[src/rtl/cle_key_pkg.sv]
// Shared definitions for the serial-key sequencer.
//   state_e  : sequencer FSM states
//   BA13_* / BA12_* : bus window select levels when idle / when owning the bus
//   TMR_W    : width of the SETUP/GAP step timer
package cle_key_pkg;

    typedef enum logic [2:0] {
        IDLE,
        REQ,
        SETUP,
        STROBE,
        GAP,
        DONE
    } state_e;

    // Bus levels when the sequencer does not own the bus
    localparam logic BA13_IDLE = 1'b1;
    localparam logic BA12_IDLE = 1'b0;

    // Bus levels that select the responder window (0x1xxx)
    localparam logic BA13_SEL  = 1'b0;
    localparam logic BA12_SEL  = 1'b1;

    // Wide enough for GAP_CYCLES up to 15 and generous SETUP_CYCLES values
    localparam int TMR_W = 8;

endpackage

[src/rtl/cle_step_timer.sv]
// Loadable down-counter shared by the SETUP and GAP phases.
// Ports:
//   clk      : system clock
//   rst      : asynchronous active-high reset
//   load     : load load_val this cycle (takes priority over counting)
//   load_val : remaining cycles minus one for the phase being entered
//   zero     : counter has reached zero (phase ends this cycle)
module cle_step_timer #(
    parameter int W = 8
) (
    input  logic         clk,
    input  logic         rst,
    input  logic         load,
    input  logic [W-1:0] load_val,
    output logic         zero
);

    logic [W-1:0] cnt_q;

    always_ff @(posedge clk or posedge rst) begin
        if (rst) begin
            cnt_q <= '0;
        end else if (load) begin
            cnt_q <= load_val;
        end else if (cnt_q != '0) begin
            cnt_q <= cnt_q - 1'b1;
        end
    end

    assign zero = (cnt_q == '0);

endmodule

[src/rtl/cle_key_sequencer.sv]
// Host-side initiator for the serial-key responder in the 0x1xxx bus window.
// For every step it drives a challenge nibble on BA7..BA4, issues one
// single-cycle SSER strobe (read), and shifts the sampled SDRD bit into the
// response word.
//
// Optional build macro: CLE_KEY_CHECK_EN adds the expected input and the
// match output (response compared with expected when the sequence ends).
//
// Ports:
//   clk, rst          : clock, asynchronous active-high reset
//   start, challenge  : sequence request and NUM_STEPS nibbles (step 0 in [3:0])
//   busy, done        : sequence in progress / one-cycle completion pulse
//   response          : bit k = SDRD sampled at step k, held until next start
//   bus_req, bus_gnt  : arbiter handshake
//   ba13, ba12, ba_nib, br_w, sser_n : responder bus signals
//   sdrd              : responder serial data
//   expected, match   : (CLE_KEY_CHECK_EN only) reference word and compare result
module cle_key_sequencer
    import cle_key_pkg::*;
#(
    parameter int NUM_STEPS    = 16,
    parameter int GAP_CYCLES   = 2,
    parameter int SETUP_CYCLES = 1
) (
    input  logic                   clk,
    input  logic                   rst,
    input  logic                   start,
    input  logic [4*NUM_STEPS-1:0] challenge,
    output logic                   busy,
    output logic                   done,
    output logic [NUM_STEPS-1:0]   response,
    output logic                   bus_req,
    input  logic                   bus_gnt,
    output logic                   ba13,
    output logic                   ba12,
    output logic [3:0]             ba_nib,
    output logic                   br_w,
    output logic                   sser_n,
    input  logic                   sdrd
`ifdef CLE_KEY_CHECK_EN
    ,
    input  logic [NUM_STEPS-1:0]   expected,
    output logic                   match
`endif
);

    localparam int STEP_W = (NUM_STEPS > 1) ? $clog2(NUM_STEPS) : 1;
    localparam logic [STEP_W-1:0] LAST_STEP  = STEP_W'(NUM_STEPS - 1);
    localparam logic [TMR_W-1:0]  SETUP_LOAD = TMR_W'(SETUP_CYCLES - 1);
    localparam logic [TMR_W-1:0]  GAP_LOAD   = TMR_W'((GAP_CYCLES > 0) ? GAP_CYCLES - 1 : 0);

    state_e                 state_q, state_nxt;
    logic [STEP_W-1:0]      step_q, step_nxt, step_inc;
    logic                   busy_q, busy_nxt;
    logic                   done_q, done_nxt;
    logic [NUM_STEPS-1:0]   resp_q, resp_nxt;
    logic                   bus_req_q, bus_req_nxt;
    logic                   ba13_q, ba13_nxt;
    logic                   ba12_q, ba12_nxt;
    logic [3:0]             nib_q, nib_nxt;
    logic                   sser_n_q, sser_n_nxt;
    logic [4*NUM_STEPS-1:0] chal_q;
    logic                   chal_cap;
    logic                   tmr_load;
    logic [TMR_W-1:0]       tmr_val;
    logic                   tmr_zero;
`ifdef CLE_KEY_CHECK_EN
    logic [NUM_STEPS-1:0]   exp_q;
    logic                   match_q, match_nxt;
`endif

    function automatic logic [3:0] nib_at(input logic [4*NUM_STEPS-1:0] c,
                                          input logic [STEP_W-1:0]      idx);
        logic [4*NUM_STEPS-1:0] sh;
        sh = c >> {idx, 2'b00};
        return sh[3:0];
    endfunction

    assign step_inc = step_q + 1'b1;

    cle_step_timer #(
        .W        (TMR_W)
    ) u_timer (
        .clk      (clk),
        .rst      (rst),
        .load     (tmr_load),
        .load_val (tmr_val),
        .zero     (tmr_zero)
    );

    // Challenge/expected words are plain data: captured on an accepted start
    always_ff @(posedge clk) begin
        if (chal_cap) begin
            chal_q <= challenge;
`ifdef CLE_KEY_CHECK_EN
            exp_q  <= expected;
`endif
        end
    end

    always_ff @(posedge clk or posedge rst) begin
        if (rst) begin
            state_q   <= IDLE;
            step_q    <= '0;
            busy_q    <= 1'b0;
            done_q    <= 1'b0;
            resp_q    <= '0;
            bus_req_q <= 1'b0;
            ba13_q    <= BA13_IDLE;
            ba12_q    <= BA12_IDLE;
            nib_q     <= 4'h0;
            sser_n_q  <= 1'b1;
`ifdef CLE_KEY_CHECK_EN
            match_q   <= 1'b0;
`endif
        end else begin
            state_q   <= state_nxt;
            step_q    <= step_nxt;
            busy_q    <= busy_nxt;
            done_q    <= done_nxt;
            resp_q    <= resp_nxt;
            bus_req_q <= bus_req_nxt;
            ba13_q    <= ba13_nxt;
            ba12_q    <= ba12_nxt;
            nib_q     <= nib_nxt;
            sser_n_q  <= sser_n_nxt;
`ifdef CLE_KEY_CHECK_EN
            match_q   <= match_nxt;
`endif
        end
    end

    // Next-state and next-output logic; every output is the registered
    // image of the value computed here for the state being entered.
    always_comb begin
        state_nxt   = state_q;
        step_nxt    = step_q;
        busy_nxt    = busy_q;
        done_nxt    = 1'b0;
        resp_nxt    = resp_q;
        bus_req_nxt = bus_req_q;
        ba13_nxt    = ba13_q;
        ba12_nxt    = ba12_q;
        nib_nxt     = nib_q;
        sser_n_nxt  = 1'b1;
        chal_cap    = 1'b0;
        tmr_load    = 1'b0;
        tmr_val     = '0;
`ifdef CLE_KEY_CHECK_EN
        match_nxt   = match_q;
`endif
        case (state_q)
            IDLE: begin
                if (start) begin
                    state_nxt   = REQ;
                    step_nxt    = '0;
                    busy_nxt    = 1'b1;
                    bus_req_nxt = 1'b1;
                    resp_nxt    = '0;
                    chal_cap    = 1'b1;
`ifdef CLE_KEY_CHECK_EN
                    match_nxt   = 1'b0;
`endif
                end
            end
            REQ: begin
                if (bus_gnt) begin
                    state_nxt = SETUP;
                    ba13_nxt  = BA13_SEL;
                    ba12_nxt  = BA12_SEL;
                    nib_nxt   = nib_at(chal_q, step_q);
                    tmr_load  = 1'b1;
                    tmr_val   = SETUP_LOAD;
                end
            end
            SETUP: begin
                if (tmr_zero) begin
                    state_nxt  = STROBE;
                    sser_n_nxt = 1'b0;
                end
            end
            STROBE: begin
                // The responder advances on this same edge; its SDRD is valid now
                resp_nxt[step_q] = sdrd;
                if (step_q == LAST_STEP) begin
                    state_nxt   = DONE;
                    done_nxt    = 1'b1;
                    busy_nxt    = 1'b0;
                    bus_req_nxt = 1'b0;
                    ba13_nxt    = BA13_IDLE;
                    ba12_nxt    = BA12_IDLE;
                    nib_nxt     = 4'h0;
`ifdef CLE_KEY_CHECK_EN
                    match_nxt   = (resp_nxt == exp_q);
`endif
                end else begin
                    step_nxt = step_inc;
                    tmr_load = 1'b1;
                    if (GAP_CYCLES > 0) begin
                        // Address stays on the previous nibble through the gap
                        state_nxt = GAP;
                        tmr_val   = GAP_LOAD;
                    end else begin
                        state_nxt = SETUP;
                        nib_nxt   = nib_at(chal_q, step_inc);
                        tmr_val   = SETUP_LOAD;
                    end
                end
            end
            GAP: begin
                if (tmr_zero) begin
                    state_nxt = SETUP;
                    nib_nxt   = nib_at(chal_q, step_q);
                    tmr_load  = 1'b1;
                    tmr_val   = SETUP_LOAD;
                end
            end
            DONE: begin
                state_nxt = IDLE;
            end
            default: begin
                state_nxt = IDLE;
            end
        endcase
    end

    assign busy     = busy_q;
    assign done     = done_q;
    assign response = resp_q;
    assign bus_req  = bus_req_q;
    assign ba13     = ba13_q;
    assign ba12     = ba12_q;
    assign ba_nib   = nib_q;
    assign br_w     = 1'b1;
    assign sser_n   = sser_n_q;
`ifdef CLE_KEY_CHECK_EN
    assign match    = match_q;
`endif

endmodule
[config.mk]
export PLATFORM = ihp-sg13g2
export DESIGN_NAME = cle_key_sequencer
export DESIGN_NICKNAME = d
export VERILOG_FILES = /design/src/rtl/cle_key_pkg.sv /design/src/rtl/cle_step_timer.sv /design/src/rtl/cle_key_sequencer.sv
export SDC_FILE = /design/constraint.sdc
export NUM_CORES = 1
export LEC_CHECK = 0
export BUFFER_PORTS_ARGS = -buffer_cell sg13g2_buf_2
export CELL_PAD_IN_SITES_DETAIL_PLACEMENT = 0
export CELL_PAD_IN_SITES_GLOBAL_PLACEMENT = 1
export CORE_MARGIN = 20
export CORE_UTILIZATION = 47
export CTS_CLUSTER_DIAMETER = 120
export DETAILED_ROUTE_END_ITERATION = 8
export PLACE_DENSITY_LB_ADDON = 0.15
export SLEW_MARGIN = 10
export SYNTH_ARGS = -nofsm -noshare
export SYNTH_HDL_FRONTEND = slang
export SYNTH_HIERARCHICAL = 1
export SYNTH_SLANG_ARGS = --single-unit
[constraint.sdc]
create_clock -name clk -period 2.1 [get_ports clk]
set_input_delay 0.21 -clock clk [delete_from_list [all_inputs] [get_ports clk]]
set_output_delay 0.21 -clock clk [all_outputs]
set_load 0.05 [all_outputs]
==> impl_metrics.env, run 1 <==
export IMPL_antenna_left=0
export IMPL_fin_nets=644
export IMPL_wl_per_cell_um=26.2
export IMPL_grt_pass1_wl_um=23600
export IMPL_cts_tree="done"
export IMPL_drt_first_pass_iters=4
export IMPL_htreeDepth=4
export IMPL_cell_internal_pwr_mw=5.40
export IMPL_area_growth_pct=20.8
export IMPL_via_per_inst=5.60
export IMPL_period_share_pct=76.5
export IMPL_insertion_delay_ns=0.34
export IMPL_regToRegSetupSlack_ns=0.49
export IMPL_start_util_pct=49.0
export IMPL_drc=0
export IMPL_drt_iter0_drc=174
export IMPL_p_leak_nw=525
export IMPL_taps=0
export IMPL_hold_slack_ns=0.0617
export IMPL_crit_fanout=8
export IMPL_clockBufferDepth=2
export IMPL_peakVddDrop_v=0.00516
export IMPL_cts_resized_gates=0
export IMPL_finalSetupViolCount=0
export IMPL_synth_cell_type_count=31
export IMPL_rsz0062_at_grt="false"
export IMPL_mostFrequentLayoutCell="dfrbpq_1"
export IMPL_power_density_nw_per_um2=643
export IMPL_vias=3255
export IMPL_clkSinkCount=104
export IMPL_worstPathArrival_ns=1.81
export IMPL_synth_xor_area_share_pct=0.326
export IMPL_grt_usage_pct=6.66
export IMPL_path_clk_slew_ns=0.04
export IMPL_grt_pass1_vias=3571
export IMPL_start_kind="flop"
export IMPL_final_util_pct=59.2
export IMPL_die_x_um=178
export IMPL_maxSlewHeadroom_pct=80.3
export IMPL_fin_cells=581
export IMPL_cts_buffers=17
export IMPL_rows=35
export IMPL_cp_end_kind="flop"
export IMPL_synthSimpleGateAreaFrac_pct=10.5
export IMPL_worst_pin_slew_ns=0.494
export IMPL_synth_largest_area_cell="dfrbpq_1"
export IMPL_coreArea_um2=18200
export IMPL_setup_tns_ns=0
export IMPL_port_buffers=94
export IMPL_syn_inst=382
export IMPL_die_area_um2=31600
export IMPL_path_cells="or4_1 -> nor2_1 -> nand3b_1 -> a21oi_1 -> or2_1 -> buf_1 -> or2_1 -> or4_1 -> nand3_1"
export IMPL_ioPinCount=96
export IMPL_synth_area_per_cell_um2=23.3
export IMPL_finalHoldViolCount=0
export IMPL_syn_cell_area_um2=8900
export IMPL_synth_seq_cells=104
export IMPL_clock_fmax_mhz=623
export IMPL_ys_warn_count=4
export IMPL_dp_cells=556
export IMPL_max_stage_delay_ns=0.25
export IMPL_failed_checks="fanout limit"
export IMPL_hp_class="primary input to flop"
export IMPL_seq_power_share_pct=58.9
export IMPL_diodes=0
export IMPL_muxShareOfSynthArea_pct=24.3
export IMPL_cts_hold_repair_buffers=0
export IMPL_antenna_found_initial=0
export IMPL_grt_start_max_net_pins=17
export IMPL_p_clk_share_pct=15.3
export IMPL_maxSlewViolCount=0
export IMPL_yosysSeqAreaShare_pct=57.2
export IMPL_hpwl_um=12300
export IMPL_p_switching_mw=1.51
export IMPL_cts_root_buf="buf_4"
export IMPL_synth_comb_area_leader="multiplexers"
export IMPL_crit_path_top_delay_cell="or4_1"
export IMPL_synth_top_area_share_pct=57.2
export IMPL_synthTopCellsByArea="dfrbpq_1 (57%), mux2_1 (16%), mux4_1 (8.6%), o21ai_1 (2.1%), and2_1 (1.6%)"
export IMPL_critical_path_required_ns=2.31
export IMPL_drive_above_1_share_pct=20.3
export IMPL_gp_routability_congestion=0.531
export IMPL_die_h_um=178
export IMPL_drv_fanout=1
export IMPL_critical_path_top_delay_family="simple AND/OR/NAND/NOR gates"
export IMPL_min_period_ns=1.61
export IMPL_crit_type="flop to flop"
export IMPL_maxCapViolCount=0
export IMPL_path_buf_inv=1
export IMPL_mostFrequentLayoutCells="dfrbpq_1 (104), buf_2 (96), mux2_1 (77)"
export IMPL_routed_wl_um=15200
export IMPL_p_sw_share_pct=21.9
export IMPL_synth_compound_area_share_pct=4.05
export IMPL_skew_ns=0.00552
export IMPL_combPwrFrac_pct=25.7
export IMPL_postCtsSetupBuffers=0
export IMPL_grt_overflow=0
export IMPL_status="complete, but fails checks"
-- metrics by stage --
step                instance area [um^2]  setup slack [ns]  power, mW
finish                             10800             0.494       6.91
global route                       10800             0.360       7.25
CTS                                10800             0.507       6.98
detailed placement                 10300             0.519       5.91
global placement                   10300             0.571       5.86
floorplan                           9410             0.501       5.46
-- per-layer routing --
layer   part of all wire, %  wire length, um  track usage (%)  vias to the layer above
Metal3                   45             6910             10.9                       26
Metal1                    -                -                -                     1786
Metal5                    0                0                0                        -
Metal4                 0.55               84                0                        0
Metal2                   54             8230             16.4                     1443
-- cells in the mapped netlist --
| cell | count |
|---|---|
| nor4_2 | 1 |
| mux4_1 | 20 |
| nor2_1 | 14 |
| nor3_1 | 6 |
| a21oi_1 | 5 |
| xor2_1 | 1 |
| nor2b_1 | 4 |
| inv_1 | 13 |
| mux2_1 | 77 |
| and2_1 | 16 |
| nor4_1 | 6 |
| o21ai_1 | 21 |
| or2_1 | 2 |
| nand2_1 | 20 |
| a21o_1 | 7 |
| nand3b_1 | 6 |
| buf_2 | 8 |
| nand3_1 | 7 |
| or2_2 | 2 |
| buf_4 | 3 |
| a221oi_1 | 1 |
| tielo | 1 |
| nand2b_1 | 8 |
| a22oi_1 | 2 |
| xnor2_1 | 1 |
| or3_2 | 1 |
| or4_1 | 5 |
| or3_1 | 2 |
| dfrbpq_1 | 104 |
| tiehi | 1 |
| buf_1 | 17 |
-- path summary, 6_finish.rpt --
kind                       cells after the start                to              from
max reg2reg                                    9  u_timer/cnt_q[5]  u_timer/cnt_q[0]
min reg2reg                                    2      response[13]      response[13]
min in group asynchronous                      2              ba12               rst
max                                            9  u_timer/cnt_q[5]  u_timer/cnt_q[0]
max in group asynchronous                      4       response[8]               rst
min                                            2        chal_q[53]     challenge[53]
-- kinds of logic after synthesis --
logic type	count (synthesis)
AND/OR/NAND/NOR	100
buffers and inverters	41
multiplexers	97
XOR/XNOR	2
flip-flops	104
other	2
AO/OA/AOI/OAI	36
-- state kept, by name (all words and copies together) (netlist names) --
signal / flops
chal_q: 64
response: 16
u_timer/cnt_q: 8
ba_nib: 4
step_q: 4
state_q: 3
ba12: 1
ba13: 1
bus_req: 1
done: 1
sser_n: 1
-- final cells by class --
cell class / instances / area (um^2)
fillers: 952 / 7410
flip-flops and latches: 104 / 5090
multi-input cells: 235 / 3480
repair buffers: 132 / 1150
tie cells: 72 / 523
clock buffers: 17 / 392
inverters: 13 / 70.8
clock inverters: 8 / 43.5
-- power groups by stage --
| stage | logic [mW] | clock network [mW] | registers, mW |
|---|---|---|---|
| after floorplan | 1.40 | 0 | 4.06 |
| after global placement | 1.77 | 0 | 4.09 |
| after detailed placement | 1.78 | 0 | 4.12 |
| after CTS | 1.80 | 1.09 | 4.09 |
| after global routing | 1.94 | 1.16 | 4.16 |
| final | 1.78 | 1.06 | 4.07 |
Note: power is estimated with default switching activity, not from simulation.
==> inputs of run 2 (changes only) <==
==> constraint.sdc (replaced) <==
create_clock -name clk -period 1.5 [get_ports clk]
set_input_delay 0.15 -clock clk [delete_from_list [all_inputs] [get_ports clk]]
set_output_delay 0.15 -clock clk [all_outputs]
set_load 0.05 [all_outputs]
==> impl_metrics.env, run 2 (synthesis results as in run 1) <==
export IMPL_status="complete, but fails checks"
export IMPL_failed_checks="fanout limit"
export IMPL_setup_tns_ns=0
export IMPL_grt_usage_pct=7.12
export IMPL_period_share_pct=90.6
export IMPL_ioPinCount=96
export IMPL_maxSlewViolCount=0
export IMPL_cts_tree="done"
export IMPL_wl_per_cell_um=25.2
export IMPL_fin_nets=717
export IMPL_p_switching_mw=2.18
export IMPL_coreArea_um2=18200
export IMPL_peakVddDrop_v=0.00882
export IMPL_grt_start_max_net_pins=17
export IMPL_crit_type="flop to flop"
export IMPL_clock_fmax_mhz=736
export IMPL_worst_pin_slew_ns=0.276
export IMPL_p_clk_share_pct=15.3
export IMPL_drt_first_pass_iters=4
export IMPL_die_h_um=178
export IMPL_via_per_inst=5.35
export IMPL_drc=0
export IMPL_grt_pass1_wl_um=25000
export IMPL_largest_reg_flops=64
export IMPL_drv_fanout=1
export IMPL_cts_root_buf="buf_4"
export IMPL_start_kind="flop"
export IMPL_grt_overflow=0
export IMPL_top_register="chal_q"
export IMPL_grt_pass1_vias=3802
export IMPL_diodes=0
export IMPL_fillers=843
export IMPL_antenna_left=0
export IMPL_die_area_um2=31600
export IMPL_start_util_pct=49.0
export IMPL_htreeDepth=4
export IMPL_clkSinkCount=104
export IMPL_mostFrequentLayoutCell="buf_2"
export IMPL_finalHoldViolCount=0
export IMPL_insertion_delay_ns=0.34
export IMPL_postCtsSetupBuffers=0
export IMPL_reg2regPathDepth=8
export IMPL_finalSetupViolCount=0
export IMPL_mostFrequentLayoutCells="buf_2 (105), dfrbpq_1 (104), mux2_1 (77)"
export IMPL_crit_fanout=8
export IMPL_p_leak_nw=483
export IMPL_taps=0
export IMPL_whs_path_depth=2
export IMPL_drt_iter0_drc=157
export IMPL_clockBufferDepth=2
export IMPL_dp_cells=566
export IMPL_seq_power_share_pct=58.0
export IMPL_rows=35
export IMPL_skew_ns=0.00445
export IMPL_rsz0062_at_grt="false"
export IMPL_min_period_ns=1.36
export IMPL_area_growth_pct=33.4
export IMPL_critical_path_required_ns=1.72
export IMPL_power_density_nw_per_um2=830
export IMPL_maxCapViolCount=0
export IMPL_fin_cells=654
export IMPL_cell_internal_pwr_mw=7.68
export IMPL_cp_end_kind="flop"
export IMPL_combPwrFrac_pct=26.7
export IMPL_maxSlewHeadroom_pct=89.0
export IMPL_hpwl_um=12400
export IMPL_gp_routability_congestion=0.536
export IMPL_path_clk_slew_ns=0.04
export IMPL_vias=3500
export IMPL_routed_wl_um=16500
export IMPL_cts_buffers=17
export IMPL_p_sw_share_pct=22.1
export IMPL_antenna_found_initial=0
export IMPL_hp_class="primary input to flop"
export IMPL_die_x_um=178
export IMPL_drive_above_1_share_pct=19.6
export IMPL_worstPathArrival_ns=1.58
export IMPL_port_buffers=94
run 2: final timing paths:
path,to,startpoint,slack [ns]
setup / recovery,u_timer/cnt_q[7],u_timer/cnt_q[6],0.14
max in group asynchronous,response[4],rst,0.95
hold reg to reg,response[15],response[15],0.30
setup reg to reg,u_timer/cnt_q[7],u_timer/cnt_q[6],0.14
min in group asynchronous,state_q[2],rst,0.19
hold / removal,chal_q[27],challenge[27],0.02
run 2: cell type report:
| class | count | area [um^2] | area share [%] |
|---|---|---|---|
| timing repair buffer | 205 | 2270 | 19.1 |
| clock buffer | 17 | 392 | 3.30 |
| clock inverter | 8 | 43.5 | 0.367 |
| tie | 72 | 523 | 4.40 |
| sequential | 104 | 5090 | 42.9 |
| inverter | 13 | 70.8 | 0.596 |
| multi-input combinational | 235 | 3490 | 29.4 |
run 2: what timing repair did:
| item | CTS | global route |
|---|---|---|
| hold endpoints to repair | 45 | 18 |
| resized for setup | 0 | 1 |
| hold buffers | 45 | 18 |
| setup endpoints to repair | 0 | 2 |
run 2: per-layer routing:
layer   GRT usage, %  routed length, um  up-vias
Metal1             -                  -     1932
Metal2          17.9               9180     1539
Metal4             0                108        0
Metal5             0                  0        -
Metal3          11.3               7210       29
run 2: per-stage QoR:
| step | power, mW | util [%] | worst slack [ns] | hold WS [ns] | cell area, um^2 |
|---|---|---|---|---|---|
| global route | 10.3 | 65.4 | 0.00364 | -0.00175 | 11900 |
| floorplan | 7.64 | - | 0.0211 | 0.279 | 9420 |
| global placement | 8.23 | 57.3 | 0.170 | 0.284 | 10400 |
| detailed placement | 8.30 | 57.3 | 0.113 | 0.288 | 10400 |
| finish | 9.86 | 65.4 | 0.141 | 0.0190 | 11900 |
| CTS | 9.89 | 63.8 | 0.0905 | 0.000640 | 11600 |
run 2: power by group through the flow:
stage | clock network (mW) | logic [mW] | registers, mW
floorplan | 0 | 1.96 | 5.68
global placement | 0 | 2.48 | 5.74
detailed placement | 0 | 2.52 | 5.78
CTS | 1.55 | 2.61 | 5.74
global route | 1.65 | 2.84 | 5.83
finish | 1.51 | 2.63 | 5.72
run 2: worst max-delay path, stage by stage (launching register included):
cell      delay (ns)
dfrbpq_1        0.23
or4_1           0.24
nor2_1          0.09
nand3b_1        0.12
a21oi_2         0.10
or2_1           0.17
buf_2           0.15
nand2b_1        0.09
o21ai_1         0.05
==> inputs of run 3 (changes only) <==
--- a/config.mk
+++ b/config.mk
@@ -9,7 +9,7 @@
 export CELL_PAD_IN_SITES_DETAIL_PLACEMENT = 0
 export CELL_PAD_IN_SITES_GLOBAL_PLACEMENT = 1
 export CORE_MARGIN = 20
-export CORE_UTILIZATION = 47
+export CORE_UTILIZATION = 50
 export CTS_CLUSTER_DIAMETER = 120
 export DETAILED_ROUTE_END_ITERATION = 8
 export PLACE_DENSITY_LB_ADDON = 0.15
==> constraint.sdc (replaced) <==
create_clock -name clk -period 1.8 [get_ports clk]
set_input_delay 0.18 -clock clk [delete_from_list [all_inputs] [get_ports clk]]
set_output_delay 0.18 -clock clk [all_outputs]
set_load 0.05 [all_outputs]
==> impl_metrics.env, run 3 (synthesis results as in run 1) <==
export IMPL_routed_wl_um=15300
export IMPL_grt_pass1_vias=3620
export IMPL_largest_reg_flops=64
export IMPL_postCtsSetupBuffers=0
export IMPL_port_buffers=94
export IMPL_die_h_um=173
export IMPL_r2r_end="u_timer/cnt_q[6]"
export IMPL_finalSetupViolCount=0
export IMPL_taps=0
export IMPL_via_per_inst=5.57
export IMPL_wl_metal3_um=6730
export IMPL_hold_end="chal_q[51]"
export IMPL_maxSlewHeadroom_pct=87.3
export IMPL_drc=0
export IMPL_reg2regPathDepth=8
export IMPL_final_util_pct=63.7
export IMPL_grt_pass1_wl_um=23600
export IMPL_antenna_found_initial=0
export IMPL_rsz0062_at_grt="false"
export IMPL_clockBufferDepth=2
export IMPL_cts_root_buf="buf_4"
export IMPL_hpwl_um=12200
export IMPL_gp_routability_congestion=0.534
export IMPL_crit_fanout=7
export IMPL_design_area_um2=10900
export IMPL_diodes=0
export IMPL_peakVddDrop_v=0.00883
export IMPL_power_density_nw_per_um2=744
export IMPL_timing_rr_start="u_timer/cnt_q[6]"
export IMPL_placed_cell_area_um2=10300
export IMPL_cts_buffers=17
export IMPL_clkSinkCount=104
export IMPL_hold_start="challenge[51]"
export IMPL_crit_type="flop to flop"
export IMPL_worstPathArrival_ns=1.72
export IMPL_coreArea_um2=17100
export IMPL_start_util_pct=52.1
export IMPL_drt_first_pass_iters=4
export IMPL_skew_ns=0.00303
export IMPL_dr_wl_metal4_um=68
export IMPL_cts_resized_gates=0
export IMPL_cts_tree="done"
export IMPL_regToRegSetupSlack_ns=0.29
export IMPL_worst_pin_slew_ns=0.319
export IMPL_maxCapViolCount=0
export IMPL_start_kind="flop"
export IMPL_die_area_um2=30100
export IMPL_grt_start_max_net_pins=17
export IMPL_htreeDepth=4
export IMPL_grt_overflow=0
export IMPL_insertion_delay_ns=0.34
export IMPL_grt_usage_pct=6.97
export IMPL_drive_above_1_share_pct=20.6
export IMPL_period_share_pct=83.6
export IMPL_mostFrequentLayoutCells="dfrbpq_1 (104), buf_2 (101), mux2_1 (77)"
export IMPL_hold_slack_ns=0.0277
export IMPL_drt_iter0_drc=90
export IMPL_cp_end_kind="flop"
export IMPL_cts_hold_repair_buffers=0
export IMPL_preCtsSetupSlack_ns=0.321
export IMPL_drt_metal2_wl_um=8480
export IMPL_worst_slack_ns=0.295
export IMPL_mostFrequentLayoutCell="dfrbpq_1"
export IMPL_ioPinCount=96
export IMPL_status="complete, but fails checks"
export IMPL_hp_class="primary input to flop"
export IMPL_top_register="chal_q"
export IMPL_rows=34
export IMPL_area_growth_pct=22.3
export IMPL_critical_path_required_ns=2.02
export IMPL_die_x_um=173
export IMPL_setup_tns_ns=0
export IMPL_antenna_left=0
export IMPL_wl_per_cell_um=25.8
export IMPL_finalHoldViolCount=0
export IMPL_path_clk_slew_ns=0.04
export IMPL_fin_nets=654
export IMPL_drv_fanout=1
export IMPL_p_leak_nw=449
export IMPL_failed_checks="fanout limit"
export IMPL_min_period_ns=1.51
export IMPL_vias=3291
export IMPL_clock_fmax_mhz=664
export IMPL_whs_path_depth=2
export IMPL_maxSlewViolCount=0
==> run 3: cell count changes in the layout (fill, tap and decap cells not counted) <==
cell | before | now
buf_1 | 36 | 34
dlygate4sd3_1 | 63 | 7
buf_8 | 17 | 16
a21oi_1 | 4 | 5
a21oi_2 | 1 | 0
buf_2 | 105 | 101
==> run 3: through the flow <==
stage	std cells	power (mW)
after floorplan	452	6.36
after global placement	559	6.83
after detailed placement	559	6.90
after CTS	584	8.15
after global routing	591	8.47
final	591	8.10
==> run 3: per-layer routing <==
layer	global-route usage (%)	share of wire, %	vias up
Metal1	-	-	1806
Metal4	0	0.45	0
Metal3	11.3	44	22
Metal2	17.3	56	1463
Metal5	0	0	-
==> run 3: how the worst max path moves through the flow <==
stage	from	endpoint	slack [ns]	cells past startpoint
2_1_floorplan	u_timer/cnt_q[0]	u_timer/cnt_q[4]	0.20	10
3_3_place_gp	u_timer/cnt_q[6]	u_timer/cnt_q[6]	0.36	8
3_5_place_dp	u_timer/cnt_q[0]	u_timer/cnt_q[6]	0.32	8
4_1_cts	u_timer/cnt_q[6]	u_timer/cnt_q[6]	0.31	8
5_1_grt	u_timer/cnt_q[6]	u_timer/cnt_q[6]	0.14	8
6_report	u_timer/cnt_q[6]	u_timer/cnt_q[6]	0.29	8
==> run 3: power by group <==
group | total [mW] | internal, mW | switching (mW)
clock | 1.25 | 0.685 | 0.564
sequential | 4.76 | 4.39 | 0.367
combinational | 2.10 | 1.24 | 0.860
total | 8.10 | 6.31 | 1.79
==> run 3: cell type report <==
class / instances / area (um^2)
tie cells: 72 / 523
fillers: 860 / 6200
clock inverters: 8 / 43.5
multi-input cells: 235 / 3480
inverters: 13 / 70.8
repair buffers: 142 / 1280
flip-flops and latches: 104 / 5090
clock buffers: 17 / 392
==> run 3: critical path: stages (launching register included) <==
cell and delay [ns]:
dfrbpq_1 0.22, or4_1 0.24, nor2_1 0.18, nand3b_1 0.12, a21oi_1 0.10, or2_1 0.15, buf_1 0.16, or4_1 0.13
nand3_1 0.07
